<file path="src/rtl/datamem_arbiter_if.sv">
// Requester-side bundle for the data memory arbiter: request handshake plus
// the one-cycle response pulse. One instance per requester.
interface datamem_arbiter_if;
  logic        valid;
  logic        ready;
  logic        we;
  logic [31:0] addr;
  logic [31:0] wdata;
  logic [3:0]  wstrb;
  logic        resp_valid;
  logic [31:0] resp_rdata;
  logic        resp_err;

  modport master (
    output valid, we, addr, wdata, wstrb,
    input  ready, resp_valid, resp_rdata, resp_err
  );

  modport slave (
    input  valid, we, addr, wdata, wstrb,
    output ready, resp_valid, resp_rdata, resp_err
  );
endinterface

</file>
<file path="src/rtl/datamem_arbiter.sv">
// Round-robin arbiter sharing one word-wide data memory between the core LSU
// (req0) and DMA/debug (req1); sub-word stores become read-modify-write.
module datamem_arbiter #(
  parameter int unsigned MEM_SIZE = 4096
) (
  input  logic                clk,
  input  logic                rst_n,
  datamem_arbiter_if.slave    req0,
  datamem_arbiter_if.slave    req1,
  output logic [31:0]         mem_ra_o,
  output logic [31:0]         mem_wa_o,
  output logic [31:0]         mem_wd_o,
  output logic                mem_we_o,
  input  logic [31:0]         mem_rd_i
);

  localparam logic [31:0] LAST_WORD = 32'(MEM_SIZE - 4);

  typedef enum logic [1:0] {
    S_IDLE,
    S_EXEC,
    S_MERGE
  } state_e;

  state_e      state_q;
  logic        last_q;
  logic        port_q;
  logic        we_q;
  logic [31:0] addr_q;
  logic [31:0] wdata_q;
  logic [31:0] wd_q;
  logic [3:0]  wstrb_q;
  logic        mem_we_q;
  logic        resp0_valid_q, resp1_valid_q;
  logic        resp0_err_q,   resp1_err_q;
  logic [31:0] resp0_rdata_q, resp1_rdata_q;

  logic        gnt_port;
  logic        ready0, ready1, accept;
  logic        sel_we;
  logic [31:0] sel_addr, sel_wdata;
  logic [3:0]  sel_wstrb;
  logic        sel_oor, oor_q, partial_q;
  logic        go_merge, resp_fire, resp_err;
  logic [31:0] resp_rdata, merged;

  // NOTE: every signal assigned in always_comb gets a value at the top of the
  // block first; a path that skips an assignment would otherwise infer a latch.
  always_comb begin
    gnt_port  = (req0.valid && req1.valid) ? ~last_q : req1.valid;
    ready0    = rst_n && (state_q == S_IDLE) && req0.valid && !gnt_port;
    ready1    = rst_n && (state_q == S_IDLE) && req1.valid &&  gnt_port;
    accept    = ready0 || ready1;

    sel_we    = gnt_port ? req1.we    : req0.we;
    sel_addr  = (gnt_port ? req1.addr : req0.addr) & 32'hFFFF_FFFC;
    sel_wdata = gnt_port ? req1.wdata : req0.wdata;
    sel_wstrb = gnt_port ? req1.wstrb : req0.wstrb;
    sel_oor   = sel_addr > LAST_WORD;

    oor_q     = addr_q > LAST_WORD;
    partial_q = (wstrb_q != 4'h0) && (wstrb_q != 4'hF);

    // Old lanes come from the EXEC-cycle read, new lanes from the request.
    merged = mem_rd_i;
    for (int i = 0; i < 4; i++) begin
      if (wstrb_q[i]) merged[8*i +: 8] = wdata_q[8*i +: 8];
    end

    go_merge   = (state_q == S_EXEC) && !oor_q && we_q && partial_q;
    resp_fire  = ((state_q == S_EXEC) && !go_merge) || (state_q == S_MERGE);
    resp_err   = (state_q == S_EXEC) && oor_q;
    resp_rdata = ((state_q == S_EXEC) && !oor_q && !we_q) ? mem_rd_i : 32'h0;
  end

  // NOTE: state registers use non-blocking assignments so every flop samples
  // the pre-edge values regardless of statement order.
  always_ff @(posedge clk or negedge rst_n) begin
    if (!rst_n) begin
      state_q       <= S_IDLE;
      last_q        <= 1'b1;
      port_q        <= 1'b0;
      we_q          <= 1'b0;
      addr_q        <= '0;
      wdata_q       <= '0;
      wd_q          <= '0;
      wstrb_q       <= '0;
      mem_we_q      <= 1'b0;
      resp0_valid_q <= 1'b0;
      resp1_valid_q <= 1'b0;
      resp0_err_q   <= 1'b0;
      resp1_err_q   <= 1'b0;
      resp0_rdata_q <= '0;
      resp1_rdata_q <= '0;
    end else begin
      resp0_valid_q <= 1'b0;
      resp1_valid_q <= 1'b0;
      mem_we_q      <= 1'b0;

      unique case (state_q)
        S_IDLE: begin
          if (accept) begin
            port_q   <= gnt_port;
            last_q   <= gnt_port;
            we_q     <= sel_we;
            addr_q   <= sel_addr;
            wdata_q  <= sel_wdata;
            wd_q     <= sel_wdata;
            wstrb_q  <= sel_wstrb;
            // Full-word stores commit in EXEC, so the enable is raised here.
            mem_we_q <= sel_we && (sel_wstrb == 4'hF) && !sel_oor;
            state_q  <= S_EXEC;
          end
        end
        S_EXEC: begin
          if (go_merge) begin
            wd_q     <= merged;
            mem_we_q <= 1'b1;
            state_q  <= S_MERGE;
          end else begin
            state_q  <= S_IDLE;
          end
        end
        S_MERGE: state_q <= S_IDLE;
        default: state_q <= S_IDLE;
      endcase

      if (resp_fire) begin
        if (port_q) begin
          resp1_valid_q <= 1'b1;
          resp1_err_q   <= resp_err;
          resp1_rdata_q <= resp_rdata;
        end else begin
          resp0_valid_q <= 1'b1;
          resp0_err_q   <= resp_err;
          resp0_rdata_q <= resp_rdata;
        end
      end
    end
  end

  assign req0.ready      = ready0;
  assign req1.ready      = ready1;
  assign req0.resp_valid = resp0_valid_q;
  assign req0.resp_rdata = resp0_rdata_q;
  assign req0.resp_err   = resp0_err_q;
  assign req1.resp_valid = resp1_valid_q;
  assign req1.resp_rdata = resp1_rdata_q;
  assign req1.resp_err   = resp1_err_q;

  assign mem_ra_o = addr_q;
  assign mem_wa_o = addr_q;
  assign mem_wd_o = wd_q;
  assign mem_we_o = mem_we_q;

endmodule

</file>
<file path="src/flat_wrapper.sv">
// flat-port wrapper written by rule: the top's interface ports become plain ports
module datamem_arbiter_flat 
#(
  parameter int unsigned MEM_SIZE = 4096
)
  (clk, rst_n, mem_ra_o, mem_wa_o, mem_wd_o, mem_we_o, mem_rd_i, req0_valid, req0_we, req0_addr, req0_wdata, req0_wstrb, req0_ready, req0_resp_valid, req0_resp_rdata, req0_resp_err, req1_valid, req1_we, req1_addr, req1_wdata, req1_wstrb, req1_ready, req1_resp_valid, req1_resp_rdata, req1_resp_err);
  datamem_arbiter_if req0_i ();
  datamem_arbiter_if req1_i ();
  input  logic clk;
  input  logic rst_n;
  output logic [31:0] mem_ra_o;
  output logic [31:0] mem_wa_o;
  output logic [31:0] mem_wd_o;
  output logic mem_we_o;
  input  logic [31:0] mem_rd_i;
  input wire logic [$bits(req0_i.valid)-1:0] req0_valid;
  input wire logic [$bits(req0_i.we)-1:0] req0_we;
  input wire logic [$bits(req0_i.addr)-1:0] req0_addr;
  input wire logic [$bits(req0_i.wdata)-1:0] req0_wdata;
  input wire logic [$bits(req0_i.wstrb)-1:0] req0_wstrb;
  output wire logic [$bits(req0_i.ready)-1:0] req0_ready;
  output wire logic [$bits(req0_i.resp_valid)-1:0] req0_resp_valid;
  output wire logic [$bits(req0_i.resp_rdata)-1:0] req0_resp_rdata;
  output wire logic [$bits(req0_i.resp_err)-1:0] req0_resp_err;
  input wire logic [$bits(req1_i.valid)-1:0] req1_valid;
  input wire logic [$bits(req1_i.we)-1:0] req1_we;
  input wire logic [$bits(req1_i.addr)-1:0] req1_addr;
  input wire logic [$bits(req1_i.wdata)-1:0] req1_wdata;
  input wire logic [$bits(req1_i.wstrb)-1:0] req1_wstrb;
  output wire logic [$bits(req1_i.ready)-1:0] req1_ready;
  output wire logic [$bits(req1_i.resp_valid)-1:0] req1_resp_valid;
  output wire logic [$bits(req1_i.resp_rdata)-1:0] req1_resp_rdata;
  output wire logic [$bits(req1_i.resp_err)-1:0] req1_resp_err;
  assign req0_i.valid = req0_valid;
  assign req0_i.we = req0_we;
  assign req0_i.addr = req0_addr;
  assign req0_i.wdata = req0_wdata;
  assign req0_i.wstrb = req0_wstrb;
  assign req0_ready = req0_i.ready;
  assign req0_resp_valid = req0_i.resp_valid;
  assign req0_resp_rdata = req0_i.resp_rdata;
  assign req0_resp_err = req0_i.resp_err;
  assign req1_i.valid = req1_valid;
  assign req1_i.we = req1_we;
  assign req1_i.addr = req1_addr;
  assign req1_i.wdata = req1_wdata;
  assign req1_i.wstrb = req1_wstrb;
  assign req1_ready = req1_i.ready;
  assign req1_resp_valid = req1_i.resp_valid;
  assign req1_resp_rdata = req1_i.resp_rdata;
  assign req1_resp_err = req1_i.resp_err;
  datamem_arbiter #(.MEM_SIZE(MEM_SIZE)) u_core (.clk(clk), .rst_n(rst_n), .req0(req0_i), .req1(req1_i), .mem_ra_o(mem_ra_o), .mem_wa_o(mem_wa_o), .mem_wd_o(mem_wd_o), .mem_we_o(mem_we_o), .mem_rd_i(mem_rd_i));
endmodule
</file>
<file path="config.mk">
export PLATFORM = asap7
export DESIGN_NAME = datamem_arbiter_flat
export DESIGN_NICKNAME = d
export VERILOG_FILES = /design/src/rtl/datamem_arbiter_if.sv /design/src/rtl/datamem_arbiter.sv /design/src/flat_wrapper.sv
export SDC_FILE = /design/constraint.sdc
export NUM_CORES = 1
export LEC_CHECK = 0
export BUFFER_PORTS_ARGS = -buffer_cell BUFx2_ASAP7_75t_R
export CAP_MARGIN = 20
export CORE_MARGIN = 1.5
export CORE_UTILIZATION = 48
export CORNER = BC
export DETAILED_ROUTE_END_ITERATION = 16
export GPL_TIMING_DRIVEN = 0
export PLACE_DENSITY = 0.79
export RECOVER_POWER = 100
export SLEW_MARGIN = 5
export SYNTH_ARGS = -nofsm -noshare
export SYNTH_HDL_FRONTEND = slang
export SYNTH_SLANG_ARGS = --single-unit
</file>
<file path="constraint.sdc">
# times in ps, capacitances in fF
create_clock -name clk -period 200 [get_ports clk]
set_clock_uncertainty 10 [all_clocks]
set_input_delay 0 -clock clk [delete_from_list [all_inputs] [get_ports clk]]
set_output_delay 0 -clock clk [all_outputs]
set_load 0.5 [all_outputs]
</file>
==> results of run 1 <==
-- final timing paths --
check                                                    endpoint  slack (ps)  depth (start not counted)
max                        u_core.req1.resp_rdata[14]$_DFFE_PN0P_         -29                          6
min                        u_core.req0.resp_rdata[14]$_DFFE_PN0P_           4                          7
max reg2reg                u_core.req1.resp_rdata[14]$_DFFE_PN0P_         -29                          6
min reg2reg                      u_core.req1.resp_err$_DFFE_PN0P_          29                          1
max in group asynchronous               u_core.last_q$_DFFE_PN1P_          23                          6
min in group asynchronous  u_core.req1.resp_rdata[15]$_DFFE_PN0P_           9                          6
-- placed cells by master (no fill, tap or decap), types with 2 or more instances in the layout --
cell,n
AND2x2,121
AND2x4,5
AND3x1,2
AND4x1,6
AO21x1,164
AO21x2,10
AO32x1,32
BUFx10,16
BUFx12f,7
BUFx2,1029
BUFx3,34
BUFx4,2
BUFx4f,6
BUFx6f,24
BUFx8,2
DFFASRHQNx1,172
INVx1,144
INVx3,3
INVx4,4
INVx5,3
NAND2x1,49
NOR2x1,98
OA21x2,71
OAI21x1,4
OR3x1,25
OR4x1,2
OR5x1,10
TIEHIx1,172
TIELOx1,4
-- worst max-delay path, stage by stage, from the launching register on --
cell         delay [ps]
DFFASRHQNx1          46
AND4x1               32
AND3x1               26
AND4x2               39
BUFx6f               20
AND2x2               18
AO21x2               15
-- layout make-up --
type,instances,area share
Multi-Input combinational cell,612,0.2499
Clock inverter,11,0.005200
Sequential cell,172,0.2836
Inverter,145,0.02765
Buffer,98,0.04369
Clock buffer,21,0.01750
Tie cell,176,0.03348
Timing Repair Buffer,1003,0.3233
Tap cell,124,0.01573
-- timing repair --
item,in CTS,in global routing
pin swaps,37,15
hold buffers,345,290
cloned,5,2
setup buffers,19,8
endpoints found under the hold margin,339,100
resized for setup,72,30
setup endpoints to repair,167,166
-- per-stage QoR --
step / hold WS [ps] / cell area [um2] / TNS (ps)
2_1_floorplan: -35.79 / 144.6 / -1336
3_3_place_gp: 17.29 / 172.4 / -30563
3_5_place_dp: 6.124 / 173.1 / -8809
4_1_cts: -45.68 / 207.6 / -1688
5_1_grt: 1.462 / 229.9 / -2700
6_report: 4.270 / 229.9 / -2365
-- report_power, final --
part | switching [mW] | internal (mW) | leakage (nW)
registers | 0.108 | 1.20 | 19.2
clock network | 0.537 | 0.591 | 4.53
logic | 0.792 | 0.984 | 101
-- kinds of logic after synthesis --
kind of cell           synth area share
buffers and inverters            0.1063
DFF                              0.4769
other                         0.0006399
AOI/OAI and AO/OA                0.2046
and+or+nand+nor                  0.2115
-- state kept, by name, summed over array words and instances (netlist names) --
signal,count
u_core.last_q,1
u_core.mem_ra_o,30
u_core.mem_wd_o,32
u_core.mem_we_o,1
u_core.port_q,1
u_core.req0.resp_err,1
u_core.req0.resp_rdata,32
u_core.req0.resp_valid,1
u_core.req1.resp_err,1
u_core.req1.resp_rdata,32
u_core.req1.resp_valid,1
u_core.state_q,2
u_core.wdata_q,32
u_core.we_q,1
u_core.wstrb_q,4
-- per-layer routing --
| layer | global-route usage | part of all wire | wire [um] |
|---|---|---|---|
| M2 | 0.2873 | 0.26 | 1564 |
| M3 | 0.3026 | 0.51 | 3139 |
| M4 | 0.05911 | 0.15 | 921 |
| M5 | 0.05595 | 0.077 | 471 |
| M6 | 0.0001587 | 0 | 0 |
| M7 | 0.0007215 | 0.00033 | 2 |
==> impl_results.md, run 1 <==
- Status: finished with violations
- Failing checks: negative setup slack
- Vias in the first global route: about 13,000
- Later-pin clock latency in the skew report: 65 ps
- Tot GR Track Use: 0.1440
- Final Cycle Share: 1.146
- Most numerous cell in the Yosys netlist: DFFASRHQNx1
- Arr. time, crit path: 268 ps
- Leakage power: 125.1 nW
- Slew HR: 0.09909
- Filler instances: between 1,000 and 1,500
- Register area: about 65 um2
- Share of synthesized registers carrying an async set or reset: 1.000
- Fmax: between 4000 and 5000 MHz
- Final setup margin: -29.26 ps
- Slew Limit Fails: 0
- GPL Wtd Cong: 0.6043
- Footprint of the multi-input gates: 57.46 um2
- Worst Setup Path Type: register to register
- Total power: 4.213 mW
- Longest Clk Path Bufs: 2
- Maxcap violations: 0
- Rows: 62
- DR WL/cell: ~2.6 um
- Nets@finish: between 2,000 and 2,500
- Hpwl dp: around 3200 um
- Peak supply drop: slightly below 9000 uV
- Die Wd: 19.88 um
- CTS tree: built
- Die footprint: between 300 and 400 um2
- DR iter-0 viols: 400
- Port bufs: 332
- Setup violators final: 160
- Syn Area/Cell: 0.1325 um2
- Core area: ~280 um2
- Worst setup EP type: register
- DP Worst Slack: -86.38 ps
- Total wire length: around 6100 um
- Post-Layout Cell Count: 2,362
- Global-route wire length before repair: between 7000 and 8000 um
- Gr ovfl total: 0
- Synth cell count leaders: DFFASRHQNx1, AO21x1, INVx1, AND2x2, NOR2x1
- Post-synth top area cell: DFFASRHQNx1
- YS warnings: 1
- Inst Count DP: about 1,700
- Slew of the pin with the lowest slew margin: slightly below 300 ps
- Synth Flop Type: DFFASRHQNx1
- Starting Density: 0.4848
- Reg2reg start: u_core.mem_ra_o[28]$_DFFE_PN0P_
- Largest cells by area after synthesis: DFFASRHQNx1, AO21x1, AND2x2
- 1st-pass router iterations: 4
- Final ANT Viol Nets: 0
- Post-synth top area share: 0.4769
- Power Dens Cells: between 15,000 and 20,000 nW/um2
- Crit path from: u_core.mem_ra_o[28]$_DFFE_PN0P_
- H-tree levels: 4
- Mapped Area: about 140 um2
- Die Height: slightly below 20 um
- Unique cell type count in the Yosys netlist: 32
- Required @ worst endpoint: ~240 ps
- Clk sinks: ~170
- DR vias: 16,350
- DRC Markers: 0
- RSZ-0062 raised after global routing: yes
- N_diodes: 0
- CTS buffer count: 17
- Area delta synth->final: 68.18%
- Via density: between 6 and 7
- FF+latch count, synth: between 150 and 200
- Register clock-pin slew on the reported worst setup and hold paths: roughly 16 ps
- Hold Crit Start: mem_rd_i[14]
- Tmin final: roughly 230 ps
- Part of the Yosys area used for sequential elements: 0.4769
- Final Util: 0.8152
- Largest net degree at the start of global routing: between 60 and 70
- IO Pins: approximately 340
- CTS Root Cell: BUFx4
- Cells after Synth: approximately 1,000
- Fraction of layout cells with a size suffix above 1: 0.6028
- Startpoint types: register
- Hold WC Path Type: input pin to register
- CP max FO: 10
- Hold Vio Cnt, Final: 0
Power figures use the tool's default switching activity.
==> run 2, diff against run 1 <==
CORE_UTILIZATION = 57   (was 48)
PLACE_DENSITY = 0.88   (was 0.79)
clock period = 290 ps   (was 200 ps; I/O delays follow)
==> run 2 against run 1 <==
Net effect: the run now ends clean; register-to-register slack gained 31 ps; via count rose by 2.5%; largest cell class unchanged; critical endpoint is now u_core.mem_wd_o[13]$_DFFE_PN0P_; non-clock buffer count is 87 lower.
==> impl_results.md, run 2 (synthesis gave the netlist of run 1 again) <==
- Final ANT Viol Nets: 0
- Register area: ~65 um2
- Core area: ~230 um2
- Peak supply drop: between 6000 and 7000 uV
- Register clock-pin slew on the reported worst setup and hold paths: approximately 15 ps
- Worst setup EP type: register
- Tot GR Track Use: 0.1692
- Later-pin clock latency in the skew report: around 65 ps
- GPL Wtd Cong: 0.5948
- CTS tree: built
- Inst Count DP: 1,652
- Via density: between 7 and 8
- Largest net degree at the start of global routing: 63
- Die Wd: about 18 um
- Leakage power: about 120 nW
- Starting Density: 0.5855
- Maxcap violations: 0
- Global-route wire length before repair: 7325 um
- R2r endpoint: u_core.mem_wd_o[13]$_DFFE_PN0P_
- Total power: around 3.0 mW
- Hold WC Path Type: input pin to register
- Worst Hold Path EP: u_core.req0.resp_rdata[5]$_DFFE_PN0P_
- Worst R2R Path Depth: 9
- Post-CTS Hold Fix Bufs: between 300 and 400
- Fraction of layout cells with a size suffix above 1: 0.5848
- Startpoint types: register
- N_diodes: 0
- # Post-CTS Setup Buffers: 0
- Slew Limit Fails: 0
- Hold Vio Cnt, Final: 0
- Post-Layout Cell Count: roughly 2,300
- Area of placed instances: 172.5 um2
- Post-route setup TNS: 0 ps
- DR vias: approximately 17,000
- 1st-pass router iterations: 6
- Worst R2R Setup Slack: 2 ps
- Hold Crit Start: mem_rd_i[5]
- PostCTS Resize Cnt: 0
- Slew HR: 0.2747
- Reg2reg start: u_core.state_q[1]$_DFFE_PN0P_
- Fmax: 3469 MHz
- Rows: 56
- Commonest non-fill, non-tap cell in the layout: BUFx2
- CP max FO: 10
- Area delta synth->final: 60.98%
- IO Pins: 341
- Gr ovfl total: 0
- Final Cycle Share: 0.9941
- Vias in the first global route: 13,220
- Port bufs: between 300 and 400
- Status: finished clean
- Nets@finish: 2,312
- DR iter-0 viols: ~420
- DR WL/cell: 2.816 um
- Hpwl dp: between 3000 and 4000 um
- Arr. time, crit path: 327 ps
- Total wire length: about 6400 um
- Tmin final: 288.3 ps
- Final Util: 0.9425
- Required @ worst endpoint: between 300 and 400 ps
- Filler instances: 521
- Power Dens Cells: between 10,000 and 15,000 nW/um2
- Slew of the pin with the lowest slew margin: around 230 ps
- RSZ-0062 raised after global routing: no
- Worst Setup Path Type: register to register
- H-tree levels: 4
- Longest Clk Path Bufs: 2
- Setup violators final: 0
- Die Height: between 15 and 20 um
- DRC Markers: 0
- Cells on Worst Hold Path: 7
- Footprint of the multi-input gates: 56.89 um2
- Fin area: about 220 um2
- Most frequent cells in the layout: BUFx2, DFFASRHQNx1, TIEHIx1, AO21x1, INVx1
- Die footprint: 341.8 um2
- CTS buffer count: 17
- Clk sinks: between 150 and 200
- CTS Root Cell: BUFx4
==> run 2: cell types whose count changed in the layout (fill, tap and decap cells not counted), sizes merged <==
cell / delta
INV: -2
CKINVDC: +3
BUF: -88
==> run 2: how the worst max path moves through the flow <==
stage,startpoint,endpoint,slack [ps],depth (start not counted)
6_report,u_core.state_q[1]$_DFFE_PN0P_,u_core.mem_wd_o[13]$_DFFE_PN0P_,2,9
5_1_grt,u_core.wstrb_q[0]$_DFFE_PN0P_,u_core.mem_wd_o[13]$_DFFE_PN0P_,0.7,10
4_1_cts,u_core.state_q[1]$_DFFE_PN0P_,u_core.mem_wd_o[13]$_DFFE_PN0P_,22,9
3_5_place_dp,rst_n,u_core.mem_wd_o[25]$_DFFE_PN0P_,-6,9
3_3_place_gp,rst_n,u_core.mem_wd_o[28]$_DFFE_PN0P_,-159,8
2_1_floorplan,u_core.wstrb_q[2]$_DFFE_PN0P_,u_core.req1.resp_rdata[13]$_DFFE_PN0P_,72,8
==> run 2: per-stage QoR <==
| step | hold WS, ps | setup WS (ps) |
|---|---|---|
| after global routing | 0.6176 | 0.6707 |
| after detailed placement | 14.78 | -5.634 |
| final | 2.680 | 1.709 |
| after global placement | 17.02 | -158.9 |
| after floorplan | -35.79 | 72.34 |
| after CTS | -41.90 | 22.27 |
==> run 2: routing by layer <==
layer,GRT usage,vias to the layer above,wire length (um),part of all wire
M7,0,-,3,0.00047
M6,0,2,4,0.00063
M5,0.05725,11,521,0.082
M4,0.07345,536,1227,0.19
M3,0.3600,2719,3195,0.50
M2,0.3369,8160,1420,0.22
M1,-,5333,-,-
==> run 2: critical path, stage by stage, from the launching register on <==
cell and delay (ps):
DFFASRHQNx1 56, AND3x1 34, OAI21x1 17, INVx1 35
OA21x2 33, BUFx2 25, AO32x1 22, BUFx2 14
AO21x1 11, BUFx2 13
==> run 2: power by group <==
| part | total (mW) | switching, mW | internal, mW |
|---|---|---|---|
| Clock | 0.809 | 0.401 | 0.408 |
| Sequential | 0.914 | 0.0861 | 0.828 |
| Combinational | 1.28 | 0.577 | 0.698 |
==> run 2: layout make-up <==
| class | instances | share of cell area |
|---|---|---|
| buffer | 101 | 0.03591 |
| clock buffer | 20 | 0.01775 |
| clock inverter | 12 | 0.009275 |
| inverter | 145 | 0.02882 |
| multi-input combinational | 612 | 0.2585 |
| sequential | 172 | 0.2963 |
| tap | 112 | 0.01484 |
| tie | 176 | 0.03498 |
| timing repair buffer | 913 | 0.3037 |
==> run 3, diff against run 2 <==
clock period = 366 ps   (was 290 ps; I/O delays follow)
==> run 3 against run 2 <==
Net effect: combinational power fell by 21%; flip-flop and latch count is the same; power down 21%; count of clock-buffer cells in the layout did not move; design area is essentially flat; routed wire length shrank 0.11%.
==> impl_results.md, run 3 (synthesis gave the netlist of run 1 again) <==
- Status: finished clean
- Die Wd: between 15 and 20 um
- DR iter-0 viols: 393
- Tot GR Track Use: 0.1692
- Inst Count DP: about 1,700
- GPL Wtd Cong: approximately 0.59
- Gr ovfl total: 0
- Hpwl dp: between 3000 and 4000 um
- Fraction of layout cells with a size suffix above 1: 0.5848
- Post-Layout Cell Count: 2,263
- PostCTS Resize Cnt: 0
- DRC Markers: 0
- # Post-CTS Setup Buffers: 0
- Slew of the pin with the lowest slew margin: 224.5 ps
- Commonest non-fill, non-tap cell in the layout: BUFx2
- CTS tree: built
- Routed wl M3: between 3000 and 4000 um
- Clk sinks: between 150 and 200
- CTS Root Cell: BUFx4
- Later-pin clock latency in the skew report: about 65 ps
- Arr. time, crit path: ~330 ps
- Filler instances: ~520
- Rows: 56
- Area delta synth->final: 60.91%
- Nets@finish: approximately 2,300
- Starting Density: 0.5855
- Port bufs: approximately 330
- Power Dens Cells: between 10,000 and 15,000 nW/um2
- Fmax: approximately 3400 MHz
- Vias in the first global route: 13,220
- Global-route wire length before repair: roughly 7300 um
- Worst setup EP type: register
- Total wire length: about 6400 um
- CP max FO: 10
- Worst Setup Path Type: register to register
- Final Cycle Share: 0.8044
- Die footprint: approximately 340 um2
- Leakage power: roughly 120 nW
- Setup violators final: 0
- DR WL/cell: about 2.8 um
- Core area: 233.5 um2
- Slew HR: 0.2985
- Final ANT Viol Nets: 0
- RSZ-0062 raised after global routing: no
- Maxcap violations: 0
- Hold Vio Cnt, Final: 0
- IO Pins: 341
- DR vias: 16,780
- Post-route setup TNS: 0 ps
- Tmin final: just under 300 ps
- Register clock-pin slew on the reported worst setup and hold paths: between 10 and 15 ps
- Peak supply drop: a little over 5000 uV
- N_diodes: 0
- Via density: roughly 7.4
- H-tree levels: 4
- Longest Clk Path Bufs: 2
- Required @ worst endpoint: 405 ps
- Startpoint types: register
- Slew Limit Fails: 0
- Largest net degree at the start of global routing: 63
- Die Height: 18.49 um
- Hold WC Path Type: input pin to register
- WL M2: 1440 um
- 1st-pass router iterations: 5
- Most frequent cells in the layout: BUFx2, DFFASRHQNx1, TIEHIx1, AO21x1, INVx1
- Routed wl M4: ~1200 um
- CTS buffer count: 17
-- run 3: changes by cell type in the layout (fill, tap and decap cells not counted) --
cell	before	now
BUFx2	1004	1006
BUFx3	4	3
BUFx6f	4	3
-- run 3: per-layer routing --
layer  up-vias  part of all wire  track usage
M2        8207              0.23       0.3369
M7           -           0.00047            0
M3        2698              0.50       0.3600
M6           2           0.00031            0
M5           8             0.083      0.05725
M4         531              0.19      0.07345
M1        5333                 -            -
-- run 3: worst max-delay path: stages (launching register included) --
cell and delay (ps):
DFFASRHQNx1 42, BUFx2 31, AND4x1 31, AO211x2 22, OA31x2 23, OA21x2 20, BUFx2 31, BUFx2 32
AO21x1 16, BUFx2 13
-- run 3: cell type report --
class                           count  area (um2)  share of cell area
Buffer                            101       7.815             0.03552
Clock buffer                       20       3.907             0.01776
Tie cell                          176       7.698             0.03499
Tap cell                          112       3.266             0.01485
Multi-Input combinational cell    612       56.89              0.2586
Clock inverter                     12       2.041            0.009278
Sequential cell                   172       65.20              0.2964
Inverter                          145       6.342             0.02883
Timing Repair Buffer              913       66.83              0.3038
-- run 3: stage by stage --
stage	setup slack [ps]	total power [mW]	utilization	instance area [um2]	hold slack, ps
finish	71.58	2.375	0.9421	220.0	2.628
global route	68.70	2.401	0.9421	220.0	0.4504
CTS	98.27	2.184	0.8702	203.2	-41.90
detailed placement	70.37	1.412	0.7386	172.5	14.78
global placement	-82.87	1.401	0.7357	171.8	17.02
floorplan	148.3	1.184	-	144.3	-35.79
-- run 3: worst paths after layout --
kind,start,end,slack (ps),cells past startpoint
max,u_core.wstrb_q[0]$_DFFE_PN0P_,u_core.req1.resp_rdata[1]$_DFFE_PN0P_,72,9
min,mem_rd_i[8],u_core.req1.resp_rdata[8]$_DFFE_PN0P_,3,7
max reg2reg,u_core.wstrb_q[0]$_DFFE_PN0P_,u_core.req1.resp_rdata[1]$_DFFE_PN0P_,72,9
min reg2reg,u_core.req1.resp_err$_DFFE_PN0P_,u_core.req1.resp_err$_DFFE_PN0P_,30,1
max in group asynchronous,rst_n,u_core.req0.resp_rdata[14]$_DFFE_PN0P_,244,7
min in group asynchronous,rst_n,u_core.wdata_q[25]$_DFFE_PN0P_,7,7
-- run 3: what timing repair did --
item / 4_1_cts / 5_1_grt
hold buffers: 340 / 239
setup endpoints to repair: 0 / 0
endpoints found under the hold margin: 248 / 78
-- run 3: power by group --
part           total, mW  internal (mW)  switching (mW)
registers          0.724          0.656          0.0683
logic               1.01          0.553           0.457
clock network      0.641          0.323           0.318
